[config.mk]
export PLATFORM = asap7
export DESIGN_NAME = pipe_hazard_ctrl
export DESIGN_NICKNAME = d
export VERILOG_FILES = /design/src/rtl/pipe_hazard_ctrl.sv
export SDC_FILE = /design/constraint.sdc
export NUM_CORES = 1
export LEC_CHECK = 0
export BUFFER_PORTS_ARGS = -buffer_cell BUFx3_ASAP7_75t_R
export CORE_ASPECT_RATIO = 1.75
export CORE_MARGIN = 2
export CORE_UTILIZATION = 49
export CORNER = WC
export DETAILED_ROUTE_END_ITERATION = 8
export MAX_ROUTING_LAYER = M5
export PLACE_DENSITY = 0.95
export SYNTH_ARGS = -nofsm -noshare
export SYNTH_HDL_FRONTEND = slang
export SYNTH_SLANG_ARGS = --single-unit
[constraint.sdc]
# times in ps, capacitances in fF
create_clock -name clk -period 650 [get_ports clk]
set_clock_uncertainty 15 [all_clocks]
set_input_delay 32.5 -clock clk [delete_from_list [all_inputs] [get_ports clk]]
set_output_delay 32.5 -clock clk [all_outputs]
set_load 2 [all_outputs]
[src/rtl/pipe_hazard_ctrl.sv]
// Pipeline hazard controller: load-use stalls, branch redirect flushes and memory-busy freeze.
// Optional performance counters are compiled in when PIPE_HAZARD_CTRL_PERF_EN is defined.
module pipe_hazard_ctrl #(
  parameter int unsigned FETCH_LAT = 1
) (
  input  logic        clk,
  input  logic        rst_n,
  input  logic [2:0]  id_reg1,
  input  logic [2:0]  id_reg2,
  input  logic        id_use1,
  input  logic        id_use2,
  input  logic        ex_valid,
  input  logic        ex_memRead,
  input  logic [2:0]  ex_regD,
  input  logic        ex_taken,
  input  logic [15:0] ex_jmpLoc,
  input  logic        mem_busy,
  output logic        pc_en,
  output logic        pc_load,
  output logic [15:0] pc_target,
  output logic        if_id_en,
  output logic        if_id_flush,
  output logic        id_ex_bubble,
  output logic        ex_freeze,
  output logic [15:0] stall_cnt,
  output logic [15:0] flush_cnt
);

  typedef enum logic [1:0] {StRun, StFlush, StMemWait} state_e;

  state_e      state_q, state_d, saved_q, saved_d, eff_state;
  logic [1:0]  cnt_q, cnt_d;
  logic [15:0] pc_target_q;
  logic        target_ld;
  logic        hazard;

  assign hazard = ex_valid & ex_memRead &
                  ((id_use1 & (id_reg1 == ex_regD)) | (id_use2 & (id_reg2 == ex_regD)));

  // Leaving MEM_WAIT acts as the interrupted state in the same cycle.
  assign eff_state = (state_q == StMemWait) ? saved_q : state_q;

  always_comb begin
    state_d      = state_q;
    saved_d      = saved_q;
    cnt_d        = cnt_q;
    target_ld    = 1'b0;
    pc_en        = 1'b1;
    if_id_en     = 1'b1;
    pc_load      = 1'b0;
    if_id_flush  = 1'b0;
    id_ex_bubble = 1'b0;
    ex_freeze    = 1'b0;
    if (!rst_n) begin
      pc_en        = 1'b0;
      if_id_en     = 1'b0;
      if_id_flush  = 1'b1;
      id_ex_bubble = 1'b1;
    end else if (mem_busy) begin
      pc_en     = 1'b0;
      if_id_en  = 1'b0;
      ex_freeze = 1'b1;
      state_d   = StMemWait;
      if (state_q != StMemWait) saved_d = state_q;
    end else begin
      case (eff_state)
        StFlush: begin
          if_id_flush  = 1'b1;
          id_ex_bubble = 1'b1;
          if (cnt_q <= 2'd1) begin
            state_d = StRun;
            cnt_d   = 2'd0;
          end else begin
            state_d = StFlush;
            cnt_d   = cnt_q - 2'd1;
          end
        end
        default: begin
          state_d = StRun;
          if (ex_taken) begin
            pc_load      = 1'b1;
            if_id_flush  = 1'b1;
            id_ex_bubble = 1'b1;
            target_ld    = 1'b1;
            if (FETCH_LAT > 0) begin
              state_d = StFlush;
              cnt_d   = 2'(FETCH_LAT);
            end
          end else if (hazard) begin
            pc_en        = 1'b0;
            if_id_en     = 1'b0;
            id_ex_bubble = 1'b1;
          end
        end
      endcase
    end
  end

  always_ff @(posedge clk or negedge rst_n) begin
    if (!rst_n) begin
      state_q     <= StRun;
      saved_q     <= StRun;
      cnt_q       <= 2'd0;
      pc_target_q <= 16'h0000;
    end else begin
      state_q <= state_d;
      saved_q <= saved_d;
      cnt_q   <= cnt_d;
      if (target_ld) pc_target_q <= ex_jmpLoc;
    end
  end

  assign pc_target = pc_target_q;

`ifdef PIPE_HAZARD_CTRL_PERF_EN
  logic [15:0] stall_q, flush_q;
  logic        stall_ev;

  assign stall_ev = mem_busy | (~ex_taken & hazard & (eff_state == StRun));

  always_ff @(posedge clk or negedge rst_n) begin
    if (!rst_n) begin
      stall_q <= 16'h0000;
      flush_q <= 16'h0000;
    end else begin
      if (stall_ev && (stall_q != 16'hFFFF)) stall_q <= stall_q + 16'd1;
      if (if_id_flush && (flush_q != 16'hFFFF)) flush_q <= flush_q + 16'd1;
    end
  end

  assign stall_cnt = stall_q;
  assign flush_cnt = flush_q;
`else
  assign stall_cnt = 16'h0000;
  assign flush_cnt = 16'h0000;
`endif

endmodule

==> impl_metrics.toml, run 1 <==
[min_path]
hold_class = "in2reg"
hold_end = "state_q[0]"
hold_start = "rst_n"
min_path_cells = 4

[place]
gp_congestion = 0.528
dpl.hpwl_um = 406
dpl_cell_area_um2 = 25.0
numPortBuffers = 54

[route]
drt_iter0_drc = 77
finalWirelength_um = 514
post-route-drc-count = 0
dr_total_vias = 1549
wl_per_cell_um = 1.60
ant_nets = 0
wl_m2_um = 145
wl_m4_um = 54
drt_pass1_iterations = 2
routed_via_density = 4.83
route.m3.wl_um = 244

[logic_synthesis]
synth_comb_area_leader = "buffers and inverters"
syn_inst = 152
synth.area.top_cells = "DFFASRHQNx1 44%, BUFx2 13%, AND2x2 7.8%"
syn_area_per_cell_um2 = 0.125
synth.top_cell.area_share_pct = 43.9
synth_simple_gate_area_share_pct = 14.3
synth_fa_ha_area_share_pct = 0
ys_types = 24
synth_compound_area_share_pct = 15.6
yosysSeqAreaShare_pct = 43.9
ys_ff_latch = 22
netlist_area_um2 = 19.0
post-synth-top-area-cell = "DFFASRHQNx1"
synth_xor_xnor_area_share_pct = 5.07
yosysWarnings = 1

[global_route]
track_usage_pct = 7.31
grt.busiest_layer = "M3"
grt_overflow = 0
m2_usage_pct = 8.66
use_m4_pct = 2.46
grt_max_degree = 23
grt_pass1_wl_um = 763
grt_pass1_vias = 1637
use_m3_pct = 11.7

[worst_setup_path]
startpoint_type = "flip-flop"
r2r_start = "state_q[1]"
required_ps = 603
worst-path-max-fanout = 17
regToRegSetupSlack_ps = 226
worst_ep_arrival_time_ps = 453
rr_worst_depth = 5
r2r_end = "pc_target[10]"
criticalPathCategory = "reg2out"
worst_setup_path_end_kind = "output pin"

[clock_tree]
ctsResizeCount = 0
h-tree-depth = 1
clk_pin_slew_ps = 54
numClockSinks = 22
clkLatencyLatePin_ps = 70
clk_path_buf_depth = 2
cts_buffers = 3
cts_tree = "done"
cts_root_buffer = "BUFx2"

[power_and_ir_drop]
power.leakage_nw = 275
vdd_drop_max_uv = 1530
p_switching_mw = 0.0330
power_density_nw_per_um2 = 3690
pwr-share-clk_pct = 16.3
p_comb_share_pct = 46.9
intPower_mw = 0.0702
p_sw_share_pct = 31.9
power.share.sequential_pct = 36.8

[final_layout]
diodes = 0
final_area_um2 = 28.0
final_util_pct = 77.0
syn_to_final_growth_pct = 47.4
drive_gt1_share_pct = 52.9
final_nets = 297

[timing]
drv_slew = 0
setup_viol_count_final = 0
worst_pin_slew_ps = 145
finalSetupTns_ps = 0
fmax_mhz = 2000
fin_crit_sh_pct = 77.0
rsz0062_at_grt = "no"
hold_viol = 0
max-slew-margin-rel_pct = 54.6
period_minus_slack_ps = 501

[floorplan]
rows = 29
initial_core_util_pct = 52.2
die_h_um = 12.2
io_pins = 87
die_w_um = 8.71
die-area_um2 = 107
core-area_um2 = 36.4

[outcome]
status = "complete, no violations"

[run]
cap_violations = 0
power groups by stage:
stage	sequential, mW	clock [mW]	combinational [mW]
finish	0.0381	0.0168	0.0485
global route	0.0385	0.0177	0.0511
CTS	0.0382	0.0170	0.0483
detailed placement	0.0390	0	0.0453
global placement	0.0388	0	0.0450
floorplan	0.0386	0	0.0325
stage by stage:
step	worst slack, ps	power [mW]	hold slack, ps	cells
finish	149	0.103	6.56	321
global route	134	0.107	4.03	321
CTS	150	0.103	5.05	321
floorplan	267	0.0711	-10.7	204
detailed placement	236	0.0843	39.6	281
global placement	239	0.0838	38.9	281
cell usage in the layout (no fill, tap or decap), types with 3 or more instances in the layout:
| cell | count |
|---|---|
| TIELOx1 | 32 |
| BUFx3 | 54 |
| XNOR2x2 | 6 |
| BUFx2 | 39 |
| OA21x2 | 6 |
| DFFASRHQNx1 | 22 |
| AND2x2 | 17 |
| NAND2x1 | 3 |
| AO21x2 | 9 |
| TIEHIx1 | 22 |
| AO21x1 | 12 |
| INVx1 | 24 |
worst max path at each step:
stage,cells after the start,slack [ps],from,endpoint
global route,5,134,state_q[1],pc_load
CTS,5,150,state_q[1],pc_load
floorplan,5,267,state_q[0],pc_target[10]
detailed placement,5,236,rst_n,pc_target[6]
global placement,5,239,rst_n,pc_target[9]
finish,5,149,state_q[1],pc_load
logic make-up (layout without fill, tap and decap cells):
group,Yosys count,after routing
and+or+nand+nor,30,30
DFF,22,22
AOI/OAI and AO/OA,30,30
buffers and inverters,62,121
xor gates and xnor gates,6,6
other,2,54
layer usage:
layer / part of all wire [%] / vias up
M5: 14 / 0
M1: - / 602
M7: 0 / -
M6: 0 / 0
M4: 11 / 53
M3: 47 / 133
M2: 28 / 761
registers in the layout (all words and copies together), names as in the netlist:
register and cells:
pc_target 16, state_q 2, cnt_q 2, saved_q 2
worst max-delay path, stage by stage, from the launching register on:
cell,delay [ps]
DFFASRHQNx1,110
INVx2,25
NOR2x1,30
OR4x2,114
INVx3,57
BUFx3,44
layout make-up:
cell class / count / area [um2]
clock buffer: 4 / 0.394
timing repair buffer: 90 / 7.35
tie: 54 / 2.36
sequential: 22 / 8.34
fill: 173 / 8.35
multi-input combinational: 66 / 6.63
tap: 58 / 1.69
inverter: 27 / 1.24
cell usage after synthesis, drive strengths merged:
cell type	instances
OAI21	1
NAND2	3
BUF	35
NOR2	2
OR2	1
OA211	1
DFFASRHQN	22
OR4	1
AND4	3
OA21	6
AO21	21
OR3	2
OAI22	1
AND2	17
TIEHI	1
TIELO	1
INV	27
XNOR2	6
AND3	1
repair_timing:
item	4_1_cts	5_1_grt
setup endpoints to repair	0	0
setup buffers	0	0
hold buffers	36	0
hold endpoints to repair	40	0
Note: power is estimated with default switching activity, not from simulation.
==> run 2: changes to the inputs <==
--- a/config.mk
+++ b/config.mk
@@ -5,14 +5,15 @@
 export SDC_FILE = /design/constraint.sdc
 export NUM_CORES = 1
 export LEC_CHECK = 0
+export ABC_AREA = 1
 export BUFFER_PORTS_ARGS = -buffer_cell BUFx3_ASAP7_75t_R
 export CORE_ASPECT_RATIO = 1.75
 export CORE_MARGIN = 2
-export CORE_UTILIZATION = 49
+export CORE_UTILIZATION = 42
 export CORNER = WC
 export DETAILED_ROUTE_END_ITERATION = 8
 export MAX_ROUTING_LAYER = M5
-export PLACE_DENSITY = 0.95
+export PLACE_DENSITY = 0.86
 export SYNTH_ARGS = -nofsm -noshare
 export SYNTH_HDL_FRONTEND = slang
 export SYNTH_SLANG_ARGS = --single-unit
==> constraint.sdc (replaced) <==
# times in ps, capacitances in fF
create_clock -name clk -period 460 [get_ports clk]
set_clock_uncertainty 15 [all_clocks]
set_input_delay 23 -clock clk [delete_from_list [all_inputs] [get_ports clk]]
set_output_delay 23 -clock clk [all_outputs]
set_load 2 [all_outputs]
==> run 2 against run 1 <==
Compared with the run above: sequential share of layout area decreased by 2.9 points; global-route usage decreased by 0.98 points; routed wire length increased by 0.58%; sequential power increased by 55%; clock-buffer cell count unchanged; via count increased by 4.8%; area after synthesis increased by 12%; largest power group unchanged.
==> impl_metrics.toml, run 2 <==
[floorplan]
rows = 34
initial_core_util_pct = 43.9
die_h_um = 13.4
die_w_um = 9.39
io_pins = 87
core-area_um2 = 48.6
die-area_um2 = 126

[route]
finalWirelength_um = 517
drt_iter0_drc = 19
wl_per_cell_um = 1.45
route.m3.wl_um = 244
dr_total_vias = 1623
routed_via_density = 4.56
drt_pass1_iterations = 2
ant_nets = 0
wl_m2_um = 162
wl_m4_um = 56
post-route-drc-count = 0

[global_route]
grt_pass1_wl_um = 791
grt_pass1_vias = 1655
grt_overflow = 0
track_usage_pct = 6.33
grt_max_degree = 34

[logic_synthesis]
ys_ff_latch = 22
synth.top_cell.area_share_pct = 39.1
syn_area_per_cell_um2 = 0.124
synth_flop_cell = "DFFASRHQNx1"
yosys-top-cells-count = "33 x BUFx2, 27 x NOR2x1, 23 x INVx1, 22 x DFFASRHQNx1, 13 x AO21x2"
synth.area.top_cells = "DFFASRHQNx1 39%, BUFx2 11%, NOR2x1 11%"
yosys.cell_count.top_type = "BUFx2"
post-synth-top-area-cell = "DFFASRHQNx1"
syn_inst = 172
netlist_area_um2 = 21.3
ys_types = 21
yosysSeqAreaShare_pct = 39.1
ys_async_sr_fraction_pct = 100
yosysWarnings = 1

[final_layout]
drive_gt1_share_pct = 47.6
final_nets = 322
syn_to_final_growth_pct = 45.6
largest_register_ffs = 16
final_area_um2 = 31.1
mostFrequentLayoutCells = "54 x BUFx3, 44 x BUFx2, 32 x TIELOx1, 27 x NOR2x1, 23 x INVx1"
diodes = 0
final_common_cell = "BUFx3"
fill_cells = 247

[timing]
fmax_mhz = 2300
rsz0062_at_grt = "no"
whs_ps = 3.70
hold_viol = 0
max-slew-margin-rel_pct = 49.8
worst_slack_ps = 24.4
setup_viol_count_final = 0
fin_crit_sh_pct = 94.7
drv_slew = 0
period_minus_slack_ps = 436
worst_pin_slew_ps = 160
finalSetupTns_ps = 0

[worst_setup_path]
r2r_start = "state_q[1]"
r2r_end = "pc_target[4]"
regToRegSetupSlack_ps = 85
worst-path-max-fanout = 33
criticalPathCategory = "reg2out"
startpoint_type = "flip-flop"
required_ps = 422
worst_setup_path_end_kind = "output pin"
worst_ep_arrival_time_ps = 398
rr_worst_depth = 7

[power_and_ir_drop]
p_switching_mw = 0.0534
intPower_mw = 0.102
p_comb_share_pct = 46.6
power_density_nw_per_um2 = 5000
pwr-share-clk_pct = 15.4
power.share.sequential_pct = 38.0
vdd_drop_max_uv = 2920
p_sw_share_pct = 34.4
power.leakage_nw = 296

[clock_tree]
cts_tree = "done"
cts_buffers = 3
h-tree-depth = 1
clk_path_buf_depth = 2
clkLatencyLatePin_ps = 70
clk_pin_slew_ps = 56
numClockSinks = 22
cts_root_buffer = "BUFx2"

[outcome]
status = "complete, no violations"

[place]
dpl.hpwl_um = 421
dpl_cell_area_um2 = 27.7
numPortBuffers = 54
gp_congestion = 0.513
dp_slack_ps = 68.8

[min_path]
min_path_cells = 5
hold_end = "cnt_q[0]"
hold_start = "ex_taken"
hold_class = "in2reg"

[run]
cap_violations = 0
==> run 2: kinds of logic (layout without fill, tap and decap cells) <==
family	count (synthesis)	after routing	share of synthesized area [%]
other	2	54	0.410
DFF	22	22	39.1
buffers and inverters	62	126	18.6
and+or+nand+nor	45	45	18.7
AOI/OAI and AO/OA	29	29	14.1
xor gates and xnor gates	12	12	9.02
==> run 2: worst max-delay path, cell delays in order (launching register included) <==
cell and delay (ps):
DFFASRHQNx1 116, INVx2 23, NAND2x1 24, OAI21x1 37, NOR2x2 21, BUFx6f 53, BUFx3 46
==> run 2: metrics by stage <==
step | instances | utilization [%] | total power, mW
2_1_floorplan | 224 | - | 0.106
3_3_place_gp | 312 | 57.1 | 0.126
3_5_place_dp | 312 | 57.1 | 0.127
4_1_cts | 355 | 63.7 | 0.155
5_1_grt | 356 | 63.9 | 0.161
6_report | 356 | 63.9 | 0.155
==> run 2: how the worst max path moves through the flow <==
stage	startpoint	endpoint	slack, ps	depth (start not counted)
final	state_q[0]	pc_load	24	6
after global routing	state_q[1]	pc_load	10	6
after CTS	state_q[0]	pc_load	9	6
after detailed placement	state_q[1]	pc_target[6]	69	7
after global placement	state_q[1]	pc_target[10]	76	7
after floorplan	state_q[1]	pc_target[10]	93	7
==> run 2: final cells by class <==
type	instances	area (um2)	share of cell area [%]
Timing Repair Buffer	96	7.86	25.3
Sequential cell	22	8.34	26.9
Clock buffer	4	0.394	1.27
Tap cell	68	1.98	6.38
Tie cell	54	2.36	7.61
Inverter	26	1.18	3.80
Multi-Input combinational cell	86	8.94	28.8
==> run 2: layer usage <==
metal,up-vias,part of all wire [%],GRT usage [%]
M1,659,-,-
M5,0,10,3.59
M6,0,0,-
M3,129,47,9.78
M7,-,0,-
M2,792,31,8.51
M4,43,11,1.96
==> run 2: power groups by stage <==
stage | logic (mW) | registers, mW | clock network (mW)
finish | 0.0723 | 0.0591 | 0.0239
global route | 0.0762 | 0.0598 | 0.0250
CTS | 0.0720 | 0.0592 | 0.0239
detailed placement | 0.0671 | 0.0603 | 0
global placement | 0.0663 | 0.0602 | 0
floorplan | 0.0472 | 0.0592 | 0
==> run 2: repair_timing <==
action	in CTS	in global routing
hold buffers	38	0
resized for setup	0	1
setup endpoints to repair	1	1
hold endpoints to repair	42	0
setup buffers	1	1
pin swaps	1	0
==> run 3: changes to the inputs <==
--- a/config.mk
+++ b/config.mk
@@ -12,6 +12,7 @@
 export CORE_UTILIZATION = 42
 export CORNER = WC
 export DETAILED_ROUTE_END_ITERATION = 8
+export HOLD_SLACK_MARGIN = 12.0
 export MAX_ROUTING_LAYER = M5
 export PLACE_DENSITY = 0.86
 export SYNTH_ARGS = -nofsm -noshare
==> run 3 against run 2 <==
Compared with the run above: highest routed layer unchanged; critical path depth unchanged; total power up 2.5%; via count up 4.2%; critical path type unchanged; sequential share of layout area down 0.62 points; clock power about the same; final cell count up 2.8%; worst setup slack worse by 0.68 ps; die area unchanged; critical endpoint unchanged; hold slack better by 9.1 ps; register-to-register slack worse by 25 ps; clock-buffer cell count unchanged.
==> impl_metrics.toml, run 3 (synthesis results as in run 2) <==
[clock_tree]
cts_tree = "done"
numClockSinks = 22
clkLatencyLatePin_ps = 70
h-tree-depth = 1
cts_root_buffer = "BUFx2"
clk_pin_slew_ps = 56
clk_path_buf_depth = 2
cts_buffers = 3

[route]
drt_pass1_iterations = 2
post-route-drc-count = 0
wl_m2_um = 167
routed_via_density = 4.62
drt_iter0_drc = 21
dr_total_vias = 1691
ant_nets = 0
wl_m4_um = 57
finalWirelength_um = 542
wl_per_cell_um = 1.48
route.m3.wl_um = 265

[final_layout]
syn_to_final_growth_pct = 49.0
diodes = 0
drive_gt1_share_pct = 49.3
fin_cells = 366
final_nets = 332
largest_register_ffs = 16
mostFrequentLayoutCells = "54 x BUFx2, 54 x BUFx3, 32 x TIELOx1, 27 x NOR2x1, 23 x INVx1"

[power_and_ir_drop]
finalPower_mw = 0.159
pwr-share-clk_pct = 15.0
intPower_mw = 0.104
power.leakage_nw = 306
p_sw_share_pct = 34.4
power.share.sequential_pct = 37.2
p_switching_mw = 0.0547
vdd_drop_max_uv = 2960
power_density_nw_per_um2 = 5010
p_comb_share_pct = 47.8

[run]
cap_violations = 0

[floorplan]
die_h_um = 13.4
io_pins = 87
initial_core_util_pct = 43.9
die_w_um = 9.39
rows = 34
die-area_um2 = 126
core-area_um2 = 48.6

[worst_setup_path]
worst_setup_path_end_kind = "output pin"
crit_start = "state_q[1]"
rr_worst_depth = 8
r2r_end = "pc_target[5]"
startpoint_type = "flip-flop"
r2r_start = "state_q[1]"
worst_ep_arrival_time_ps = 398
regToRegSetupSlack_ps = 60
criticalPathCategory = "reg2out"
worst-path-max-fanout = 33
required_ps = 422

[timing]
fmax_mhz = 2290
worst_pin_slew_ps = 160
drv_slew = 0
setup_viol_count_final = 0
hold_viol = 0
finalSetupTns_ps = 0
rsz0062_at_grt = "no"
fin_crit_sh_pct = 94.8
period_minus_slack_ps = 436
max-slew-margin-rel_pct = 50.1

[place]
dpl.hpwl_um = 421
gp_congestion = 0.513
numPortBuffers = 54
placed_cells = 312

[min_path]
hold_class = "in2reg"
hold_start = "mem_busy"
min_path_cells = 4
hold_end = "cnt_q[1]"

[global_route]
grt_max_degree = 34
grt_overflow = 0
grt_pass1_wl_um = 824
track_usage_pct = 6.61
grt_pass1_vias = 1703

[outcome]
status = "complete, no violations"
==> run 3: area by class of cell <==
type                       instances  area [um2]
timing repair buffer             106        8.59
fill                             232        16.8
clock buffer                       4       0.394
inverter                          26        1.18
sequential                        22        8.34
tap                               68        1.98
multi-input combinational         86        8.94
tie                               54        2.36
==> run 3: metrics by stage <==
stage               setup slack, ps  hold WS [ps]  utilization, %  instance area (um2)
global placement               75.7          42.6            57.1                 27.7
CTS                            9.34          12.3            64.5                 31.3
detailed placement             68.8          43.1            57.1                 27.7
finish                         23.7          12.9            65.4                 31.8
floorplan                      93.3         -20.2               -                 23.6
global route                   8.78          12.7            65.4                 31.8
==> run 3: worst max-delay path: stages, from the launching register on <==
cell and delay [ps]:
DFFASRHQNx1 112, INVx2 25, NAND2x1 21, OAI21x1 42, NOR2x2 25, BUFx6f 49
BUFx3 46
==> run 3: worst max path at each step <==
stage	endpoint	cells after the start	slack [ps]
after floorplan	pc_target[10]	7	93
after global placement	pc_target[10]	7	76
after detailed placement	pc_target[6]	7	69
after CTS	pc_load	6	9
after global routing	pc_load	6	9
final	pc_load	6	24
==> run 3: metal layers <==
| layer | vias to the layer above | global-route usage [%] | share of wire (%) |
|---|---|---|---|
| M1 | 679 | - | - |
| M2 | 846 | 9.17 | 31 |
| M3 | 123 | 10.3 | 49 |
| M4 | 43 | 1.93 | 11 |
| M5 | 0 | 3.50 | 9.6 |
| M6 | 0 | - | 0 |
| M7 | - | - | 0 |
==> run 3: power by group through the flow <==
stage	registers (mW)	clock network (mW)	logic [mW]
2_1_floorplan	0.0592	0	0.0472
3_3_place_gp	0.0602	0	0.0663
3_5_place_dp	0.0603	0	0.0671
4_1_cts	0.0592	0.0239	0.0747
5_1_grt	0.0599	0.0250	0.0804
6_report	0.0593	0.0239	0.0761
==> run 3: timing repair <==
item / 4_1_cts / 5_1_grt
endpoints found under the hold margin: 42 / 5
hold buffers: 43 / 5
setup endpoints to repair: 1 / 1
setup buffers: 1 / 1
pin swaps: 1 / 0
gates resized for setup: 0 / 1
